===== config.mk =====
export PLATFORM = ihp-sg13g2
export DESIGN_NAME = stochastic_compute_engine_flat
export DESIGN_NICKNAME = d
export VERILOG_FILES = /design/src/rtl/stochastic_compute_engine_pkg.sv /design/src/rtl/stochastic_compute_engine_if.sv /design/src/rtl/stochastic_compute_engine_sng.sv /design/src/rtl/stochastic_compute_engine.sv /design/src/flat_wrapper.sv
export SDC_FILE = /design/constraint.sdc
export NUM_CORES = 1
export LEC_CHECK = 0
export BUFFER_PORTS_ARGS = -buffer_cell sg13g2_buf_2
export CORE_MARGIN = 20
export CORE_UTILIZATION = 44
export CTS_CLUSTER_SIZE = 5
export DETAILED_ROUTE_END_ITERATION = 8
export GPL_TIMING_DRIVEN = 0
export PLACE_DENSITY_LB_ADDON = 0.2
export SYNTH_ARGS = -nofsm -noshare
export SYNTH_HDL_FRONTEND = slang
export SYNTH_SLANG_ARGS = --single-unit

===== constraint.sdc =====
create_clock -name i_clk -period 1.85 [get_ports i_clk]
set_input_delay 0.37 -clock i_clk [delete_from_list [all_inputs] [get_ports i_clk]]
set_output_delay 0.37 -clock i_clk [all_outputs]
set_load 0.005 [all_outputs]

===== src/rtl/stochastic_compute_engine_pkg.sv =====
// Shared definitions for the stochastic compute engine: op codes, FSM states
// and the maximal-length LFSR tap table.
package stochastic_pkg;

  typedef logic [1:0] op_t;

  localparam op_t OP_AND  = 2'd0;
  localparam op_t OP_MUX  = 2'd1;
  localparam op_t OP_XNOR = 2'd2;
  localparam op_t OP_RSVD = 2'd3;

  typedef enum logic [1:0] {
    ST_IDLE = 2'd0,
    ST_RUN  = 2'd1,
    ST_DONE = 2'd2
  } state_e;

  // Fibonacci feedback masks (bit k set = tap x^(k+1)), widths 8..16.
  function automatic logic [15:0] lfsr_taps(input int pw);
    logic [15:0] mask;
    case (pw)
      8:       mask = 16'h00B8;
      9:       mask = 16'h0110;
      10:      mask = 16'h0240;
      11:      mask = 16'h0500;
      12:      mask = 16'h0829;
      13:      mask = 16'h100D;
      14:      mask = 16'h2015;
      15:      mask = 16'h6000;
      16:      mask = 16'hD008;
      default: mask = 16'h00B8;
    endcase
    return mask;
  endfunction

endpackage


===== src/rtl/stochastic_compute_engine_if.sv =====
// Command and result channels of the stochastic compute engine, with the
// status flags, grouped so the parser/formatter side connects in one port.
interface stochastic_compute_engine_if
  import stochastic_pkg::*;
#(
  parameter int PW    = 8,
  parameter int CNT_W = 16
);

  logic             cmd_valid;
  logic             cmd_ready;
  op_t              cmd_op;
  logic [PW-1:0]    cmd_prob_a;
  logic [PW-1:0]    cmd_prob_b;
  logic [PW-1:0]    cmd_prob_c;
  logic [CNT_W-1:0] cmd_len;
  logic             res_valid;
  logic             res_ready;
  logic [CNT_W-1:0] res_count;
  logic             busy;
  logic             error;

  modport master (
    output cmd_valid, cmd_op, cmd_prob_a, cmd_prob_b, cmd_prob_c, cmd_len,
    output res_ready,
    input  cmd_ready, res_valid, res_count, busy, error
  );

  modport slave (
    input  cmd_valid, cmd_op, cmd_prob_a, cmd_prob_b, cmd_prob_c, cmd_len,
    input  res_ready,
    output cmd_ready, res_valid, res_count, busy, error
  );

endinterface


===== src/rtl/stochastic_compute_engine_sng.sv =====
// Stochastic number generator: a seeded maximal-length Fibonacci LFSR whose
// output bit is one when the current state does not exceed the probability.
module stochastic_lfsr_sng
  import stochastic_pkg::*;
#(
  parameter int            PW   = 8,
  parameter logic [PW-1:0] SEED = 8'hA5
) (
  input  logic          i_clk,
  input  logic          i_rst_n,
  input  logic          i_load,
  input  logic          i_step,
  input  logic [PW-1:0] i_prob,
  output logic          o_bit
);

  localparam logic [15:0]   TAPS_ALL = lfsr_taps(PW);
  localparam logic [PW-1:0] TAPS     = TAPS_ALL[PW-1:0];

  logic [PW-1:0] r_state;
  logic          w_fb;

  assign w_fb  = ^(r_state & TAPS);
  assign o_bit = (r_state <= i_prob);

  // Load wins over step so every legal command starts from the same seed.
  always_ff @(posedge i_clk or negedge i_rst_n) begin
    if (!i_rst_n) begin
      r_state <= SEED;
    end else if (i_load) begin
      r_state <= SEED;
    end else if (i_step) begin
      r_state <= {r_state[PW-2:0], w_fb};
    end
  end

endmodule


===== src/rtl/stochastic_compute_engine.sv =====
// Stochastic compute engine: latches a command, runs three seeded SNG streams
// through the selected op for cmd_len cycles and returns the ones-count.
module stochastic_compute_engine
  import stochastic_pkg::*;
#(
  parameter int            PW     = 8,
  parameter int            CNT_W  = 16,
  parameter logic [PW-1:0] SEED_A = 8'hA5,
  parameter logic [PW-1:0] SEED_B = 8'h3C,
  parameter logic [PW-1:0] SEED_C = 8'h96
) (
  input  logic                         i_clk,
  input  logic                         i_rst_n,
  stochastic_compute_engine_if.slave   bus
);

  state_e           r_state;
  state_e           w_next_state;
  op_t              r_op;
  logic [PW-1:0]    r_prob_a;
  logic [PW-1:0]    r_prob_b;
  logic [PW-1:0]    r_prob_c;
  logic [CNT_W-1:0] r_remaining;
  logic [CNT_W-1:0] r_count;
  logic             r_error;

  logic             w_accept;
  logic             w_legal;
  logic             w_load;
  logic             w_step;
  logic             w_bit_a;
  logic             w_bit_b;
  logic             w_bit_c;
  logic             w_res_bit;

  stochastic_lfsr_sng #(.PW(PW), .SEED(SEED_A)) u_sng_a (
    .i_clk   (i_clk),
    .i_rst_n (i_rst_n),
    .i_load  (w_load),
    .i_step  (w_step),
    .i_prob  (r_prob_a),
    .o_bit   (w_bit_a)
  );

  stochastic_lfsr_sng #(.PW(PW), .SEED(SEED_B)) u_sng_b (
    .i_clk   (i_clk),
    .i_rst_n (i_rst_n),
    .i_load  (w_load),
    .i_step  (w_step),
    .i_prob  (r_prob_b),
    .o_bit   (w_bit_b)
  );

  stochastic_lfsr_sng #(.PW(PW), .SEED(SEED_C)) u_sng_c (
    .i_clk   (i_clk),
    .i_rst_n (i_rst_n),
    .i_load  (w_load),
    .i_step  (w_step),
    .i_prob  (r_prob_c),
    .o_bit   (w_bit_c)
  );

  always_comb begin
    w_res_bit = 1'b0;
    case (r_op)
      OP_AND:  w_res_bit = w_bit_a & w_bit_b;
      OP_MUX:  w_res_bit = w_bit_c ? w_bit_a : w_bit_b;
      OP_XNOR: w_res_bit = ~(w_bit_a ^ w_bit_b);
      default: w_res_bit = 1'b0;
    endcase
  end

  always_ff @(posedge i_clk or negedge i_rst_n) begin
    if (!i_rst_n) begin
      r_state <= ST_IDLE;
    end else begin
      r_state <= w_next_state;
    end
  end

  // RUN spends one extra cycle with nothing left to count before DONE.
  always_comb begin
    w_next_state  = r_state;
    w_accept      = 1'b0;
    w_legal       = 1'b0;
    w_step        = 1'b0;
    bus.cmd_ready = 1'b0;
    bus.res_valid = 1'b0;
    case (r_state)
      ST_IDLE: begin
        bus.cmd_ready = 1'b1;
        w_accept      = bus.cmd_valid;
        w_legal       = (bus.cmd_op != OP_RSVD) && (bus.cmd_len != '0);
        if (w_accept && w_legal) begin
          w_next_state = ST_RUN;
        end
      end
      ST_RUN: begin
        if (r_remaining != '0) begin
          w_step = 1'b1;
        end else begin
          w_next_state = ST_DONE;
        end
      end
      ST_DONE: begin
        bus.res_valid = 1'b1;
        if (bus.res_ready) begin
          w_next_state = ST_IDLE;
        end
      end
      default: w_next_state = ST_IDLE;
    endcase
  end

  assign w_load = w_accept && w_legal;

  // An illegal accept only raises the error flag; nothing else is latched.
  always_ff @(posedge i_clk or negedge i_rst_n) begin
    if (!i_rst_n) begin
      r_op        <= OP_AND;
      r_prob_a    <= '0;
      r_prob_b    <= '0;
      r_prob_c    <= '0;
      r_remaining <= '0;
      r_count     <= '0;
      r_error     <= 1'b0;
    end else if (w_load) begin
      r_op        <= bus.cmd_op;
      r_prob_a    <= bus.cmd_prob_a;
      r_prob_b    <= bus.cmd_prob_b;
      r_prob_c    <= bus.cmd_prob_c;
      r_remaining <= bus.cmd_len;
      r_count     <= '0;
      r_error     <= 1'b0;
    end else if (w_accept) begin
      r_error     <= 1'b1;
    end else if (w_step) begin
      r_count     <= r_count + {{(CNT_W-1){1'b0}}, w_res_bit};
      r_remaining <= r_remaining - 1'b1;
    end
  end

  assign bus.res_count = r_count;
  assign bus.busy      = (r_state != ST_IDLE);
  assign bus.error     = r_error;

endmodule

===== src/flat_wrapper.sv =====
// flat-port wrapper written by rule: the top's interface ports become plain ports
module stochastic_compute_engine_flat import stochastic_pkg::*;
#(
  parameter int            PW     = 8,
  parameter int            CNT_W  = 16,
  parameter logic [PW-1:0] SEED_A = 8'hA5,
  parameter logic [PW-1:0] SEED_B = 8'h3C,
  parameter logic [PW-1:0] SEED_C = 8'h96
)
  (i_clk, i_rst_n, bus_cmd_valid, bus_cmd_op, bus_cmd_prob_a, bus_cmd_prob_b, bus_cmd_prob_c, bus_cmd_len, bus_res_ready, bus_cmd_ready, bus_res_valid, bus_res_count, bus_busy, bus_error);
  stochastic_compute_engine_if #(.PW(PW), .CNT_W(CNT_W)) bus_i ();
  input  logic i_clk;
  input  logic i_rst_n;
  input wire logic [$bits(bus_i.cmd_valid)-1:0] bus_cmd_valid;
  input wire logic [$bits(bus_i.cmd_op)-1:0] bus_cmd_op;
  input wire logic [$bits(bus_i.cmd_prob_a)-1:0] bus_cmd_prob_a;
  input wire logic [$bits(bus_i.cmd_prob_b)-1:0] bus_cmd_prob_b;
  input wire logic [$bits(bus_i.cmd_prob_c)-1:0] bus_cmd_prob_c;
  input wire logic [$bits(bus_i.cmd_len)-1:0] bus_cmd_len;
  input wire logic [$bits(bus_i.res_ready)-1:0] bus_res_ready;
  output wire logic [$bits(bus_i.cmd_ready)-1:0] bus_cmd_ready;
  output wire logic [$bits(bus_i.res_valid)-1:0] bus_res_valid;
  output wire logic [$bits(bus_i.res_count)-1:0] bus_res_count;
  output wire logic [$bits(bus_i.busy)-1:0] bus_busy;
  output wire logic [$bits(bus_i.error)-1:0] bus_error;
  assign bus_i.cmd_valid = bus_cmd_valid;
  assign bus_i.cmd_op = bus_cmd_op;
  assign bus_i.cmd_prob_a = bus_cmd_prob_a;
  assign bus_i.cmd_prob_b = bus_cmd_prob_b;
  assign bus_i.cmd_prob_c = bus_cmd_prob_c;
  assign bus_i.cmd_len = bus_cmd_len;
  assign bus_i.res_ready = bus_res_ready;
  assign bus_cmd_ready = bus_i.cmd_ready;
  assign bus_res_valid = bus_i.res_valid;
  assign bus_res_count = bus_i.res_count;
  assign bus_busy = bus_i.busy;
  assign bus_error = bus_i.error;
  stochastic_compute_engine #(.PW(PW), .CNT_W(CNT_W), .SEED_A(SEED_A), .SEED_B(SEED_B), .SEED_C(SEED_C)) u_core (.i_clk(i_clk), .i_rst_n(i_rst_n), .bus(bus_i));
endmodule

==> metrics.txt, run 1 <==
outcome finished with violations; violated checks max-fanout violations, negative setup slack; Final Hold Vio Count 0; period utilisation layout 1.03; Die ar. 32900 µm²; Worst Path Required 2.03 ns; Synth top cells by count 85 x dfrbpq_1, 72 x o21ai_1, 44 x nand3_1; setup TNS -0.540 ns; PortBufs 65; Area Overhead vs Synth 21.5%; top cell type's share of synthesized area 0.473; Placed Area 9660 µm²; synth top area cells dfrbpq_1 47%, o21ai_1 7.4%, mux2_1 4.9%, nand3_1 4.5%, nor2_1 2.9%; H-tree levels 4; Worst-Margin Slew 0.289 ns; r2r endpoint u_core.bus.res_count[12]; Metal2 Wirelength 10300 µm; reg2reg start u_core.u_sng_a.r_state[2]; remaining global-route overflow 0; final clock skew 0.00676 ns; post-route ant nets 0; CP arrival 2.09 ns; Comb power frac 0.016; part of the power in registers 0.544; root buffer cell buf_8; PD cells 408 nW/µm²; Yosys warnings 1; clk buf depth 2; FF-to-FF setup slack -0.06 ns; Util after Layout 0.557; Via Count 4262; hold buffer count at CTS 0; fraction of layout cells with a size suffix above 1 0.201; Synth Register Bits 85; fill count 1063; Core Rows 36; vias per cell 6.24; Metal4 WL 354 µm; Syn Nets 585; final worst slack -0.0574 ns; GPL Wtd Cong 0.515; Worst Hold Class primary input to flip-flop; Peak VDD IR 2900 µV; first-pass GRT wire length 29200 µm; DP Wirelength 14300 µm; number of global-route vias before repair 4389; Die Span Y 181 µm; fin nets 720; crit path to u_core.bus.res_count[12]; CTS tree done; Clk pwr share 0.440; Seq/Total Area, Yosys 0.473; CTS buffer count 17; most frequent cell after synthesis dfrbpq_1; max-fanout violation count 1; total power 4.36 mW; Final min period 1.91 ns; CP startpoint kind flip-flop; Relative slew margins 0.885; synthesized instance count 539; DRC 0; WL/cell 27.3 µm; R2R cell count 12; crit path launch u_core.u_sng_a.r_state[2]; Clock Sink Count 85; Tapcells 0; ant diodes 0; static leakage 600 nW; Max Freq 0.524 GHz; initial antenna violation count 0; worst setup path class flip-flop to flip-flop; area leader, netlist dfrbpq_1; Crit Path Max Fanout 6; Mapped Area 8810 µm²; Clock transition at path regs 0.03 ns; RSZ-0062 raised after global routing yes; final setup fails 14; final-report max-slew violation count 0; final wirelength 18600 µm; Die X 181 µm; net load switching power 0.650 mW; post-route cell area 10700 µm²; switching share of power 0.149; top_reg_cell synth dfrbpq_1; io pins 66; Avg Cell Area, Syn 16.3 µm²; drt pass-1 iters 4; Yosys cell types 34; Initial DRC Count 165; worst-skew pair later-pin latency 0.30 ns; largest net degree at the start of global routing 17; Internal 3.71 mW; Max-Cap Viols 0; core area 19200 µm²; Tot GR Track Use 0.0771; CP endpoint kind flip-flop; initial core utilization 0.459; Metal3 wire length 8000 µm
## cell type report
cell class	instances	area, µm²	area share
buffer	33	348	0.0326
clock buffer	17	749	0.0701
clock inverter	11	59.9	0.00560
inverter	30	163	0.0153
multi-input combinational	391	4190	0.392
sequential	85	4170	0.390
timing repair buffer	116	1010	0.0947
## power groups by stage
stage	registers [mW]	logic, mW	clock network (mW)
after detailed placement	2.39	0.0718	0
after floorplan	2.39	0.00220	0
after CTS	2.37	0.0720	1.95
final	2.37	0.0710	1.92
after global placement	2.39	0.0618	0
after global routing	2.37	0.0779	2.03
## through the flow
stage	instances	hold WS (ns)	worst slack, ns
finish	683	0.232	-0.0574
global route	683	0.204	-0.197
CTS	675	0.206	0.00396
detailed placement	640	0.284	-0.274
global placement	604	0.274	-0.0612
floorplan	539	0.269	0.176
## metal layers
layer,GRT usage,up-vias,share of wire
Metal5,0,-,0
Metal4,0,0,0.019
Metal3,0.120,74,0.43
Metal2,0.198,1939,0.55
Metal1,-,2249,-
## kinds of logic after synthesis
logic type             count (synthesis)  share of synthesized area
AO/OA/AOI/OAI                        124                      0.141
XOR/XNOR                              22                     0.0363
buffers and inverters                 63                     0.0581
flip-flops                            85                      0.473
multiplexers                          26                     0.0540
AND/OR/NAND/NOR                      219                      0.237
## flip-flops by register name (all words and copies together) (netlist names)
signal / cells
u_core.r_remaining: 16
u_core.r_prob_c: 8
u_core.r_op: 2
u_core.bus.res_count: 16
u_core.u_sng_b.r_state: 8
u_core.u_sng_a.r_state: 8
u_core.r_state: 2
u_core.r_prob_b: 8
u_core.bus.error: 1
u_core.r_prob_a: 8
u_core.u_sng_c.r_state: 8
## how the worst min path moves through the flow
stage | startpoint | slack, ns | depth (start not counted) | endpoint
5_1_grt | bus_cmd_prob_b[2] | 0.20 | 3 | u_core.r_prob_b[2]
3_5_place_dp | u_core.bus.error | 0.28 | 2 | u_core.bus.error
4_1_cts | bus_cmd_prob_b[2] | 0.21 | 3 | u_core.r_prob_b[2]
3_3_place_gp | u_core.bus.error | 0.27 | 2 | u_core.bus.error
6_report | bus_cmd_prob_b[2] | 0.23 | 3 | u_core.r_prob_b[2]
2_1_floorplan | u_core.bus.error | 0.27 | 2 | u_core.bus.error
## worst max-delay path, stage by stage (launching register included)
cell      delay (ns)
dfrbpq_1        0.18
buf_8           0.08
and2_2          0.11
nor2_1          0.04
a221oi_1        0.19
nand3_1         0.15
a221oi_1        0.19
buf_2           0.14
buf_1           0.10
mux2_2          0.21
and2_2          0.13
nor3_2          0.10
mux2_1          0.17
## cells in the final DEF (no fill, tap or decap), drive strengths merged, types with 7 or more instances in the layout
master / n
inv: 41
nand2: 19
nor4: 9
nand4: 11
and2: 22
o21ai: 72
mux2: 26
xnor2: 15
nor3: 19
nor2: 35
nand3: 44
nor2b: 12
a21oi: 35
dfrbpq: 85
or2: 7
buf: 166
nand2b: 13
xor2: 7
or3: 11
## timing repair
item	4_1_cts	5_1_grt
endpoints found under the setup margin	25	48
pin swaps	6	18
setup buffers	7	8
cloned	0	0
gates resized for setup	10	19
No activity file was read; power rests on OpenSTA's default activity.
==> run 2, diff against run 1 <==
GPL_TIMING_DRIVEN = 1   (was 0)
==> run 2 against run 1 <==
The flow finishes with violations (max-fanout violations). Critical endpoint is now u_core.bus.res_count[9]. Critical path type unchanged. Register-to-register slack better by 0.15 ns. Final cell count shrank 2.5%. Sequential share of layout area rose by 0.71 points. Clock skew fell by 0.0016 ns. Largest power group unchanged. Highest routed layer unchanged. Critical path depth unchanged. First-iteration DRC count is 15% lower. Core utilization decreased by 1.0 points.
==> metrics.txt, run 2 (synthesis gave the netlist of run 1 again) <==
outcome finished with violations; violated checks max-fanout violations; Metal2 Usage GRT 0.171; number of global-route vias before repair 4146; final-report max-slew violation count 0; Worst-Margin Slew 0.237 ns; remaining global-route overflow 0; Core Rows 36; post-route cell area 10500 µm²; WL/cell 24.8 µm; Crit Path Max Fanout 5; Fin Hold WS 0.236 ns; static leakage 615 nW; slowest CP cell dfrbpq_1; final setup fails 0; H-tree levels 4; PortBufs 65; most common cell after layout, fill and taps aside dfrbpq_1; Peak VDD IR 5200 µV; Die ar. 32900 µm²; period utilisation layout 0.950; root buffer cell buf_8; fin nets 703; fraction of layout cells with a size suffix above 1 0.197; commonest cells after routing, fill and taps aside 83 x dfrbpq_1, 79 x buf_2, 72 x o21ai_1, 45 x buf_1, 44 x nand3_1; first-pass GRT wire length 26400 µm; Tot GR Track Use 0.0683; Metal3 GRT Util 0.109; hold buffer count at CTS 0; ant diodes 0; worst path cell trace and2_2 > nor2_1 > a221oi_1 > nand3_1 > a221oi_1 > buf_2 > mux2_1 > a22oi_1 > buf_4 > buf_2 > or3_1 > a21oi_2; final wirelength 16500 µm; GPL Wtd Cong 0.516; Area Overhead vs Synth 19.2%; max-fanout violation count 1; DP Wirelength 12700 µm; Metal2 Wirelength 8980 µm; drt pass-1 iters 4; setup TNS 0 ns; CP startpoint kind flip-flop; largest net degree at the start of global routing 17; PD cells 415 nW/µm²; Util after Layout 0.547; Placed Area 9580 µm²; Metal4 WL 308 µm; Initial DRC Count 141; final worst slack 0.0924 ns; Final Hold Vio Count 0; RSZ-0062 raised after global routing yes; final clock skew 0.00514 ns; Final min period 1.76 ns; CTS buffer count 17; initial antenna violation count 0; Clock transition at path regs 0.03 ns; Die Span Y 181 µm; Clock Sink Count 85; Max Freq 0.569 GHz; Via Count 4103; Max-Cap Viols 0; CP endpoint kind flip-flop; Worst Hold Class primary input to flip-flop; core area 19200 µm²; worst-skew pair later-pin latency 0.30 ns; initial core utilization 0.459; Metal4 GRT Util 0; clk buf depth 2; post-route ant nets 0; Die X 181 µm; crit-path max cell delay 0.24 ns; CTS tree done; Metal3 wire length 7250 µm; vias per cell 6.16; Place WS -0.0488 ns; io pins 66; global routing's busiest layer Metal2; worst setup path class flip-flop to flip-flop; DRC 0; Worst Path Required 2.02 ns; CP arrival 1.93 ns; Tapcells 0; Relative slew margins 0.905
==> run 2: cell count changes in the layout (fill, tap and decap cells not counted), moves of 2 or more <==
cell,before,now
nor3_2,6,4
nor3_1,13,15
nand2_2,2,0
buf_2,75,79
buf_1,63,45
nand2_1,17,19
buf_8,8,5
==> run 2: worst max-delay path, delay by kind of cell, from the launching register on <==
kind | cells | cell delay (ns)
flip-flops | 1 | 0.24
AND/OR/NAND/NOR | 4 | 0.39
multiplexers | 1 | 0.17
buffers and inverters | 3 | 0.35
AO/OA/AOI/OAI | 4 | 0.48
==> run 2: area by class of cell <==
class | instances | area, µm²
multi-input combinational | 391 | 4160
sequential | 85 | 4170
timing repair buffer | 132 | 1200
clock inverter | 11 | 59.9
fill | 1042 | 8710
clock buffer | 17 | 749
inverter | 30 | 163
==> run 2: metrics by stage <==
step           cells  total power, mW
2_1_floorplan    539             2.39
3_3_place_gp     635             2.46
3_5_place_dp     635             2.46
4_1_cts          664             4.39
5_1_grt          666             4.47
6_report         666             4.36
==> run 2: path summary, 6_finish.rpt <==
kind | startpoint | to | slack (ns) | cells past startpoint
max in group asynchronous | i_rst_n | u_core.r_state[1] | 1.04 | 3
worst min-delay path | bus_cmd_prob_b[1] | u_core.r_prob_b[1] | 0.24 | 3
min in group asynchronous | i_rst_n | u_core.bus.res_count[13] | 0.33 | 1
worst min register to register | u_core.bus.error | u_core.bus.error | 0.29 | 2
worst max-delay path | u_core.u_sng_a.r_state[2] | u_core.bus.res_count[9] | 0.09 | 12
worst max register to register | u_core.u_sng_a.r_state[2] | u_core.bus.res_count[9] | 0.09 | 12
==> run 2: layer usage <==
layer,up-vias,part of all wire
Metal3,55,0.44
Metal1,2204,-
Metal4,0,0.019
Metal5,-,0
Metal2,1844,0.54
==> run 2: timing repair <==
action / in CTS / in global routing
gates resized for setup: 1 / 20
endpoints found under the setup margin: 10 / 15
gates cloned: 0 / 0
endpoints found under the hold margin: 0 / 0
pin swaps: 1 / 16
setup buffers: 1 / 2
==> run 2: report_power, final <==
group | switching, mW | total (mW) | internal (mW)
clock | 0.606 | 1.92 | 1.31
combinational | 0.0406 | 0.0706 | 0.0300
sequential | 0 | 2.37 | 2.37
==> run 3, diff against run 2 <==
PLACE_DENSITY_LB_ADDON = 0.25   (was 0.2)
==> run 3 against run 2 <==
The flow still finishes with violations (max-fanout violations). Via count rose by 2.3%. Core utilization rose by 0.25 points. Critical path type unchanged. Critical path depth up 1. Clock skew is 0.0076 ns higher. Critical endpoint is now u_core.bus.res_count[10]. Power is essentially flat. Worst setup slack lost 0.058 ns. Maximum frequency down 3.2%. Register-to-register slack worse by 0.06 ns. Die area is the same.
==> metrics.txt, run 3 (synthesis gave the netlist of run 1 again) <==
Die ar. 32900 µm²; final worst slack 0.0344 ns; commonest cells after routing, fill and taps aside 82 x dfrbpq_1, 77 x buf_2, 72 x o21ai_1, 58 x buf_1, 44 x nand3_1; violated checks max-fanout violations; Via Count 4199; most used cell, CP buf_2; outcome finished with violations; setup TNS 0 ns; R2R cell count 13; Die X 181 µm; final clock skew 0.0127 ns; Peak VDD IR 12900 µV; clk buf depth 2; Relative slew margins 0.899; worst hold start bus_cmd_prob_b[1]; worst path cell trace nor2b_2 > buf_2 > nor3_2 > a21oi_1 > nand3_1 > a221oi_1 > buf_2 > mux2_1 > a22oi_1 > buf_8 > buf_1 > o21ai_1 > a21oi_2; Tapcells 0; RSZ-0062 raised after global routing yes; number of global-route vias before repair 4273; post-route cell area 10500 µm²; Initial DRC Count 175; PD cells 413 nW/µm²; Worst Hold Class primary input to flip-flop; vias per cell 6.24; Tot GR Track Use 0.0694; hold path endpoint u_core.r_prob_b[1]; total power 4.36 mW; max-fanout violation count 1; core area 19200 µm²; Core Rows 36; DRC 0; Place WS -0.0304 ns; first-pass GRT wire length 26900 µm; WL/cell 25.1 µm; Crit path max-delay family compound AO/OA/AOI/OAI gates; post-route ant nets 0; CP endpoint kind flip-flop; worst setup path class flip-flop to flip-flop; PortBufs 65; period utilisation layout 0.981; Final Hold Vio Count 0; fraction of layout cells with a size suffix above 1 0.193; Buf/Inv on CP 4; root buffer cell buf_8; most common cell after layout, fill and taps aside dfrbpq_1; initial antenna violation count 0; Area Overhead vs Synth 19.8%; Clock transition at path regs 0.03 ns; largest net degree at the start of global routing 17; CTS buffer count 17; Clock Sink Count 85; final wirelength 16900 µm; final-report max-slew violation count 0; reg2reg start u_core.r_prob_a[4]; GPL Wtd Cong 0.533; H-tree levels 4; CTS tree done; Placed Area 9550 µm²; Max Freq 0.551 GHz; Worst-Margin Slew 0.253 ns; r2r endpoint u_core.bus.res_count[10]; slowest CP cell dfrbpq_2; Die Span Y 181 µm; initial core utilization 0.459; Worst Hold Depth 3; crit-path max cell delay 0.19 ns; drt pass-1 iters 4; ant diodes 0; DP Wirelength 12900 µm; Worst Path Required 2.02 ns; io pins 66; static leakage 610 nW; Max-Cap Viols 0; fin nets 710; FF-to-FF setup slack 0.03 ns; worst-skew pair later-pin latency 0.30 ns; remaining global-route overflow 0; CP startpoint kind flip-flop; Crit Path Max Fanout 6; CP arrival 1.99 ns; Final min period 1.82 ns; final setup fails 0
==> run 3: changes by cell type in the layout (fill, tap and decap cells not counted) <==
cell,previous run,this run
buf_1,45,58
buf_8,5,2
nor3_1,15,12
nor3_2,4,7
buf_2,79,77
buf_4,4,2
and2_1,21,20
and2_2,1,2
buf_16,16,17
dfrbpq_1,83,82
dfrbpq_2,2,3
==> run 3: metal layers <==
metal	wire, µm	track usage
Metal2	9330	0.180
Metal3	7230	0.106
Metal4	322	0
Metal5	0	0
==> run 3: area by class of cell <==
cell class | count | area (µm²)
Timing Repair Buffer | 139 | 1220
Clock buffer | 17 | 749
Sequential cell | 85 | 4170
Multi-Input combinational cell | 391 | 4190
Inverter | 30 | 163
Fill cell | 1066 | 8660
Clock inverter | 11 | 59.9
==> run 3: what timing repair did <==
| action | in CTS | in global routing |
|---|---|---|
| pin swaps | 4 | 18 |
| hold buffers | 0 | 0 |
| setup buffers | 3 | 10 |
| resized for setup | 4 | 13 |
| setup endpoints to repair | 7 | 13 |
==> run 3: worst max-delay path by stage <==
stage                     slack, ns                        to  depth (start not counted)                      start
after global placement        0.005  u_core.bus.res_count[14]                         12         u_core.r_prob_a[4]
after floorplan                0.18   u_core.bus.res_count[5]                         10  u_core.u_sng_a.r_state[2]
final                          0.03  u_core.bus.res_count[10]                         13         u_core.r_prob_a[4]
after detailed placement      -0.03  u_core.bus.res_count[13]                         12         u_core.r_prob_a[4]
after global routing          -0.13  u_core.bus.res_count[10]                         12         u_core.r_prob_a[4]
after CTS                     0.003  u_core.bus.res_count[13]                         12         u_core.r_prob_a[1]
==> run 3: power by group <==
group / internal [mW] / switching, mW
Combinational: 0.0303 / 0.0404
Sequential: 2.37 / 0
Clock: 1.31 / 0.606
==> run 3: worst min-delay path: cells and delay by family <==
kind	cells	cell delay, ns
AO/OA/AOI/OAI	1	0.04
AND/OR/NAND/NOR	1	0.03
buffers and inverters	1	0.06
==> run 3: stage by stage <==
stage,util,cells,hold slack [ns]
3_3_place_gp,0.497,632,0.274
5_1_grt,0.549,673,0.209
2_1_floorplan,-,539,0.269
3_5_place_dp,0.497,632,0.283
6_report,0.549,673,0.233
4_1_cts,0.542,663,0.212
